`config.mk`:
```
export PLATFORM = ihp-sg13g2
export DESIGN_NAME = fetch_ctrl
export DESIGN_NICKNAME = d
export VERILOG_FILES = /design/src/rtl/core_pkg.sv /design/src/rtl/fetch_ctrl.sv
export SDC_FILE = /design/constraint.sdc
export NUM_CORES = 1
export LEC_CHECK = 0
export BUFFER_PORTS_ARGS = -buffer_cell sg13g2_buf_4
export CAP_MARGIN = 20
export CORE_MARGIN = 24
export CORE_UTILIZATION = 49
export CTS_BUF_LIST = sg13g2_buf_16
export CTS_CLUSTER_SIZE = 7
export DETAILED_ROUTE_END_ITERATION = 6
export PLACE_DENSITY = 0.91
export REMOVE_ABC_BUFFERS = 1
export SYNTH_ARGS = -nofsm -noshare
export SYNTH_HDL_FRONTEND = slang
export SYNTH_SLANG_ARGS = --single-unit
```
`constraint.sdc`:
```
create_clock -name clk_pi -period 1.3 [get_ports clk_pi]
set_clock_uncertainty 0.05 [all_clocks]
set_input_delay 0 -clock clk_pi [delete_from_list [all_inputs] [get_ports clk_pi]]
set_output_delay 0 -clock clk_pi [all_outputs]
set_load 0.02 [all_outputs]
```
`src/rtl/core_pkg.sv`:
```
// Shared constants and types for the core front end: opcode field, NOP word,
// PC increment, fetch FSM encoding and the IF/ID register layout.
package core_pkg;

  localparam logic [5:0]  OPC_HALT = 6'h0A;
  localparam logic [31:0] NOP_WORD = 32'h0;
  localparam logic [31:0] PC_STEP  = 32'd4;

  localparam int OPC_HI = 31;
  localparam int OPC_LO = 26;

  localparam logic [1:0] ST_RUN       = 2'd0;
  localparam logic [1:0] ST_HALT_WAIT = 2'd1;
  localparam logic [1:0] ST_HALTED    = 2'd2;

  typedef struct packed {
    logic [31:0] instr;
    logic [31:0] pc;
    logic        valid;
  } if_id_t;

  localparam if_id_t IF_ID_NOP = '{instr: NOP_WORD, pc: 32'h0, valid: 1'b0};

  function automatic logic [5:0] opcode_of(input logic [31:0] word);
    return word[OPC_HI:OPC_LO];
  endfunction

endpackage

```
`src/rtl/fetch_ctrl.sv`:
```
// Instruction-fetch sequencer: owns the PC, loads IF/ID, handles stalls,
// taken-branch redirect/squash, and HALT detection followed by a drain window.
module fetch_ctrl
  import core_pkg::*;
#(
  parameter logic [31:0] RESET_PC     = 32'h0,
  parameter logic [5:0]  HALT_OPC     = OPC_HALT,
  parameter int          DRAIN_CYCLES = 3
) (
  input  logic        clk_pi,
  input  logic        reset_pi,
  output logic [31:0] pc_po,
  input  logic [31:0] instruction_pi,
  input  logic        stall_pi,
  input  logic        branch_taken_pi,
  input  logic [31:0] branch_target_pi,
  output logic [31:0] if_id_instr_po,
  output logic [31:0] if_id_pc_po,
  output logic        if_id_valid_po,
  output logic        halted_po,
  output logic [15:0] fetch_count_po
);

  localparam logic [7:0] DRAIN_INIT = 8'(DRAIN_CYCLES);

  logic [1:0]  state;
  logic [31:0] pc;
  if_id_t      if_id;
  logic        halted;
  logic [15:0] fetch_count;
  logic [7:0]  drain;

  logic        is_halt;
  logic        redirect;
  logic        fetch;
  logic [31:0] target;

  assign is_halt  = (opcode_of(instruction_pi) == HALT_OPC);
  // A resolved branch overrides a stall, but a halted core ignores everything.
  assign redirect = branch_taken_pi && (state != ST_HALTED);
  assign fetch    = !redirect && !stall_pi && (state == ST_RUN);
  assign target   = {branch_target_pi[31:2], 2'b00};

  always_ff @(posedge clk_pi) begin
    if (reset_pi) begin
      state  <= ST_RUN;
      pc     <= RESET_PC;
      if_id  <= IF_ID_NOP;
      halted <= 1'b0;
      drain  <= '0;
    end else if (redirect) begin
      state <= ST_RUN;
      pc    <= target;
      if_id <= IF_ID_NOP;
      drain <= '0;
    end else if (!stall_pi) begin
      case (state)
        ST_RUN: begin
          if_id <= '{instr: instruction_pi, pc: pc, valid: 1'b1};
          if (is_halt) begin
            state <= ST_HALT_WAIT;
            drain <= DRAIN_INIT;
          end else begin
            pc <= pc + PC_STEP;
          end
        end
        ST_HALT_WAIT: begin
          if_id <= IF_ID_NOP;
          // A zero drain length still needs one edge to leave HALT_WAIT.
          if (drain <= 8'd1) begin
            state  <= ST_HALTED;
            halted <= 1'b1;
            drain  <= '0;
          end else begin
            drain <= drain - 8'd1;
          end
        end
        default: ;
      endcase
    end
  end

  always_ff @(posedge clk_pi) begin
    if (reset_pi)
      fetch_count <= '0;
    else if (fetch && (fetch_count != 16'hFFFF))
      fetch_count <= fetch_count + 16'd1;
  end

  assign pc_po          = pc;
  assign if_id_instr_po = if_id.instr;
  assign if_id_pc_po    = if_id.pc;
  assign if_id_valid_po = if_id.valid;
  assign halted_po      = halted;
  assign fetch_count_po = fetch_count;

endmodule

```
==> flow_summary.ini, run 1 <==
[timing]
rsz0062_at_grt = yes
fin_tns_setup_ns = -3.777
setup_ws_ns = -0.1911
finalCritPeriodShare_pct = 114.7
slew_headroom_pct = 87.53
drv_fanout = 1
holdWs_ns = 0.03384
worst_pin_slew_ns = 0.3126
final-hold-violation-count = 0
clock.fmax_mhz = 670.7
final.min_clock_period_ns = 1.491
slew_violations = 0
setup_viol = 54

[critical_path]
cp-start-kind = flip-flop
crit_arrival_ns = 1.60
r2r_start = state[0]
worstPathRequired_ns = 1.41
path_max_fanout = 8
cp-end-kind = flip-flop
cp-startpoint = state[0]
worstSetupPathType = flip-flop to flip-flop

[placed_design]
globalplace.congestion = 0.5545
pre_cts_slack_ns = -0.09247
dp.cells = 1083
io_buffers = 175
place_area_sq_um = 15330
hpwlAfterDp_um = 24260

[synthesis]
yosys-top-cells-area = dfrbpq_1 (51%), a21oi_1 (8.1%), nand3_1 (6.7%)
synth_top_area_cell = dfrbpq_1
ys_types = 33
synth_top_area_share_pct = 51.43
synth_seq_cells = 120
ys_seq_area_share_pct = 51.43
syn_area_per_cell_sq_um = 15.74
synth_area_sq_um = 11430
ys_warn_count = 1
synth_cells = 726

[cells_and_area]
multi_input_area_sq_um = 5108
stdcell_count = 1243
fin_util_pct = 86.76
stdcell_area_sq_um = 19520
syn2layout_area_growth_pct = 70.79
nFillCells = 566
diodes = 0
layout.nets = 1305
regArea_sq_um = 5908
drive_gt1_share_pct = 28.96

[power_and_ir_drop]
power_frac_comb_pct = 7.6
intPower_mw = 11.09
ir_drop_v = 0.01043
p_clk_share_pct = 54.7
switching_share_pct = 19.91
power_frac_seq_pct = 37.8
leakage_nw = 431.1
power_mw = 13.85
p_switching_mw = 2.757
power_density_nw_per_um2 = 709.4

[global_route]
grt_first_pass_wirelength_um = 64810
grt_pass1_vias = 7845
track_usage_pct = 14.83
grt_max_degree = 17
antenna_found_initial = 0
overflow = 0

[clocking]
cts_root_buffer = buf_16
clock-sinks = 120
cts.htree.levels = 5
clockBufferDepth = 3
clk_pin_slew_ns = 0.02
tritoncts = done
insertion_delay_ns = 0.30
cts_made_buffers = 49

[floorplanning]
num_io_pins = 182
core_sq_um = 22500
taps = 0
initial_core_util_pct = 50.80
die_w_um = 200.7
fp.dieH_um = 200.7
die_area_sq_um = 40290
row_count = 39

[flow_run]
max-cap-violations = 0

[run_status]
status = finished with violations
violations = max-fanout violations, negative setup slack

[drt]
drtIter0Drc = 1309
ant_nets = 0
vias = 8932
post_drt_wl_per_cell_um = 42.12
dr.pass1.iters = 4
drc = 0
routed_via_density = 7.186
wl_um = 52350

[min_path]
min_from = branch_taken_pi
hold_class = primary input to flip-flop
==> what timing repair did <==
action                                  in CTS  in global routing
hold endpoints to repair                    67                  0
setup buffers                                8                 32
gates resized for setup                     36                 91
cloned                                       0                  0
pin swaps                                   10                 52
hold buffers                                64                  0
endpoints found under the setup margin      82                110
==> registers in the layout, summed over array words and instances, names as in the netlist <==
signal,cells
halted_po,1
if_id_valid_po,1
fetch_count_po,16
if_id_pc_po,30
if_id_instr_po,32
drain,8
state,2
pc_po,30
==> worst paths after layout <==
kind	slack [ns]	endpoint	cells past startpoint
worst max-delay path	-0.19	pc_po[14]	6
worst min register to register	0.25	if_id_pc_po[24]	2
worst min-delay path	0.03	fetch_count_po[9]	5
worst max register to register	-0.19	pc_po[14]	6
==> area by class of cell <==
class	instances	share of cell area, %
Inverter	23	0.6506
Multi-Input combinational cell	511	26.16
Timing Repair Buffer	408	26.71
Clock buffer	49	11.38
Sequential cell	120	30.26
Clock inverter	8	0.2230
Tie cell	124	4.610
==> worst max-delay path, stage by stage, from the launching register on <==
cell and delay [ns]:
dfrbpq_2 0.22, nor3_2 0.19, nand4_1 0.22, buf_4 0.15, nor4_2 0.22, xnor2_1 0.19, a21oi_2 0.12
==> cells in the mapped netlist <==
| library cell | instances |
|---|---|
| buf_1 | 59 |
| tielo | 1 |
| nor3_2 | 2 |
| nor2b_2 | 1 |
| and3_1 | 9 |
| buf_2 | 5 |
| o21ai_1 | 43 |
| nor2b_1 | 2 |
| and4_1 | 5 |
| buf_16 | 1 |
| nand2b_1 | 7 |
| nand3_1 | 84 |
| nor4_1 | 15 |
| or4_1 | 8 |
| buf_4 | 4 |
| or3_1 | 9 |
| nand4_1 | 19 |
| a21o_1 | 3 |
| buf_8 | 1 |
| xnor2_1 | 21 |
| xor2_1 | 1 |
| nand2_1 | 71 |
| inv_1 | 23 |
| nand3b_1 | 4 |
| nor3_1 | 47 |
| a21oi_1 | 102 |
| tiehi | 1 |
| dfrbpq_1 | 120 |
| nor4_2 | 1 |
| mux2_1 | 1 |
| and2_1 | 10 |
| nor2_1 | 43 |
| or2_1 | 3 |
==> power by group through the flow <==
| stage | Sequential [mW] | Combinational (mW) | Clock (mW) |
|---|---|---|---|
| 2_1_floorplan | 5.30 | 0.236 | 0 |
| 3_3_place_gp | 5.22 | 0.725 | 0 |
| 3_5_place_dp | 5.23 | 0.739 | 0 |
| 4_1_cts | 5.21 | 0.903 | 7.32 |
| 5_1_grt | 5.23 | 1.10 | 7.72 |
| 6_report | 5.23 | 1.05 | 7.57 |
==> cell usage in the layout, fill, tap and decap left out, drive strengths merged, types with 16 or more instances in the layout <==
cell type and instances:
xnor2 21, nand4 19, nor2 43, tiehi 120, o21ai 43, nor3 49, dlygate4sd3 64, inv 31
nand3 84, buf 393, nand2 71, a21oi 102, nor4 16, dfrbpq 120
==> cell families (layout without fill, tap and decap cells) <==
family / Yosys count / in the layout / synth area share, %
flip-flops: 120 / 120 / 51.43
AO/OA/AOI/OAI: 148 / 148 / 11.84
buffers and inverters: 93 / 488 / 6.349
AND/OR/NAND/NOR: 340 / 340 / 27.30
other: 2 / 124 / 0.1270
multiplexers: 1 / 1 / 0.1587
XOR/XNOR: 22 / 22 / 2.794
==> layer usage <==
layer / GRT usage (%) / routed length (um)
Metal5: 0 / 206
Metal4: 4.559 / 10750
Metal3: 18.27 / 17850
Metal2: 39.45 / 23550
Note: power is estimated with default switching activity, not from simulation.
==> inputs of run 2 (changes only) <==
Settings changed: CAP_MARGIN 20 to 25, SETUP_SLACK_MARGIN set to 0.4.
==> flow_summary.ini, run 2 <==
[synthesis]
ys_top_cells_by_count = dfrbpq_1 (120), a21oi_1 (102), nand3_1 (84), nand2_1 (71), buf_1 (59)
yosys-top-cells-area = dfrbpq_1 (51%), a21oi_1 (8.1%), nand3_1 (6.7%)
synth_top_area_share_pct = 51.43
synth_area_sq_um = 11430
synth_seq_cells = 120
yosysMostFrequentCell = dfrbpq_1
synth_top_area_cell = dfrbpq_1
ys_warn_count = 1
syn_area_per_cell_sq_um = 15.74
synth_cells = 726
ys_seq_area_share_pct = 51.43
synth_ff_type = dfrbpq_1
ys_types = 33

[placed_design]
io_buffers = 175
hpwlAfterDp_um = 24260
globalplace.congestion = 0.5545
pre_cts_slack_ns = -0.09247

[timing]
postGrtWorstEndpoint = pc_po[27]$_SDFFE_PP0P_/D
timing.worst_endpoint.kind = sequential cell input

[floorplanning]
num_io_pins = 182
fp.dieH_um = 200.7
die_w_um = 200.7
initial_core_util_pct = 50.80
row_count = 39

[clocking]
cts_made_buffers = 49
cts.htree.levels = 5
cts_root_buffer = buf_16
clock-sinks = 120
clockBufferDepth = 3

[run_status]
status = did not finish
first-error = [ERROR DPL-0033] detailed placement checks failed during check placement.
lastStage = global routing (5_1_grt)

[global_route]
antenna_found_initial = 0
grt_max_degree = 17
## run 2: logic make-up after synthesis
group / after synthesis / synth area share (%)
AOI/OAI and AO/OA: 148 / 11.84
and+or+nand+nor: 340 / 27.30
buffers and inverters: 93 / 6.349
muxes: 1 / 0.1587
other: 2 / 0.1270
xor gates and xnor gates: 22 / 2.794
DFF: 120 / 51.43
## run 2: stage by stage
step	util, %	hold slack (ns)	area, sq um	instances
after CTS	93.85	0.01766	21120	1269
after detailed placement	68.13	0.1301	15330	1083
after global placement	68.13	0.1274	15330	1083
after floorplan	-	0.002717	11720	778
## run 2: repair_timing
action,in CTS
setup buffers,65
hold buffers,64
endpoints found under the hold margin,67
pin swaps,106
resized for setup,291
endpoints found under the setup margin,120
==> inputs of run 3 (changes only) <==
Settings changed: CORE_UTILIZATION 49 to 40, CTS_BUF_LIST sg13g2_buf_16 to unset, CTS_CLUSTER_SIZE 7 to unset, PLACE_DENSITY 0.91 to unset, PLACE_DENSITY_LB_ADDON set to 0.15, SETUP_SLACK_MARGIN 0.4 to unset.
Clock period 1.3 ns to 1.7 ns, I/O delays scaled along.
==> flow_summary.ini, run 3 (synthesized netlist as in run 1, its figures left out) <==
[drt]
vias = 6303
wl_metal2_um = 15650
wl_metal4_um = 314
wl_metal3_um = 13500
drc = 0
post_drt_wl_per_cell_um = 25.29
drtIter0Drc = 245
wl_um = 29460
dr.pass1.iters = 4
routed_via_density = 5.410
ant_nets = 0

[global_route]
overflow = 0
antenna_found_initial = 0
grt_max_degree = 17
track_usage_pct = 8.273
grt_first_pass_wirelength_um = 44960
grt_pass1_vias = 6528

[timing]
drv_fanout = 1
finalCritPeriodShare_pct = 94.97
slew_headroom_pct = 85.30
final-hold-violation-count = 0
setup_ws_ns = 0.08543
final.min_clock_period_ns = 1.615
setup_viol = 0
rsz0062_at_grt = no
worst_pin_slew_ns = 0.3686
fin_tns_setup_ns = 0
clock.fmax_mhz = 619.4
slew_violations = 0
holdWs_ns = 0.1451

[flow_run]
max-cap-violations = 0

[critical_path]
cp-start-kind = flip-flop
path_depth = 7
worstSetupPathType = flip-flop to flip-flop
path_max_fanout = 8
crit_arrival_ns = 1.81
max_stage_delay_ns = 0.38
path_common_cell = dlygate4sd3_1
worst_r2r_path_depth = 7
cp-end-kind = flip-flop
cpMaxStageDelayCell = dlygate4sd3_1
worstPathRequired_ns = 1.90
crit_family = buffers and inverters
cp_num_buf_inv = 3
timing.critical_path.cells = nand2b_2, nand2_1, buf_4, nor2_1, dlygate4sd3_1, nor3_1, dlygate4sd3_1

[cells_and_area]
multi_input_area_sq_um = 4828
layout_common_cells = buf_4 (176), tiehi (120), dfrbpq_1 (118)
syn2layout_area_growth_pct = 54.84
layout_commonest_cell = buf_4
layout.nets = 1227
diodes = 0
drive_gt1_share_pct = 21.46
nFillCells = 1439
regArea_sq_um = 5882
fin_util_pct = 62.98
largest_reg_flops = 32

[power_and_ir_drop]
leakage_nw = 793.9
power_density_nw_per_um2 = 483.3
power_mw = 8.554
ir_drop_v = 0.01592

[placed_design]
io_buffers = 175
hpwlAfterDp_um = 22580
globalplace.congestion = 0.5737
pre_cts_slack_ns = 0.1829

[clocking]
clock-sinks = 120
cts.htree.levels = 5
cts_made_buffers = 49
clk_pin_slew_ns = 0.03
insertion_delay_ns = 0.36
tritoncts = done
post_cts.repair.setup_buffers = 0
cts_root_buffer = buf_8
clockBufferDepth = 3

[min_path]
min_path_cells = 4
hold_class = primary input to flip-flop

[floorplanning]
fp.dieH_um = 217.0
initial_core_util_pct = 40.68
row_count = 44
taps = 0
die_area_sq_um = 47110
core_sq_um = 28100
die_w_um = 217.0
num_io_pins = 182

[run_status]
violations = max-fanout violations
status = finished with violations
## run 3: routing by layer
layer	track usage (%)	part of all wire [%]
Metal2	20.39	53
Metal3	13.44	46
Metal4	0	1.1
Metal5	0	0
## run 3: area by class of cell
class / count / share of cell area [%]
multi-input combinational: 511 / 27.28
tie: 124 / 5.085
timing repair buffer: 330 / 24.95
inverter: 23 / 0.7073
clock buffer: 49 / 8.498
sequential: 120 / 33.23
clock inverter: 8 / 0.2460
## run 3: repair_timing
item	4_1_cts	5_1_grt
setup endpoints to repair	0	2
resized for setup	0	5
endpoints found under the hold margin	80	0
hold buffers	70	0
## run 3: final timing paths
kind	startpoint	endpoint	slack [ns]
hold reg to reg	drain[7]	drain[7]	0.23
setup reg to reg	state[0]	pc_po[3]	0.09
hold / removal	branch_target_pi[13]	pc_po[13]	0.15
setup / recovery	state[0]	pc_po[3]	0.09
## run 3: report_power, final
| group | internal (mW) | total (mW) | switching (mW) |
|---|---|---|---|
| clock network | 2.80 | 3.92 | 1.13 |
| logic | 0.330 | 0.641 | 0.311 |
| registers | 3.93 | 3.99 | 0.0574 |
| total | 7.06 | 8.55 | 1.49 |
## run 3: worst reg2reg max path, delay by kind of cell (launching register included)
| kind | cells | stage delay (ns) |
|---|---|---|
| buf+inv | 3 | 0.88 |
| flops | 1 | 0.23 |
| simple gates | 4 | 0.34 |
## run 3: through the flow
stage,instance area [sq um],std cells
finish,17700,1165
global route,17700,1165
CTS,17690,1166
detailed placement,15000,1039
global placement,15000,1039
floorplan,11720,778
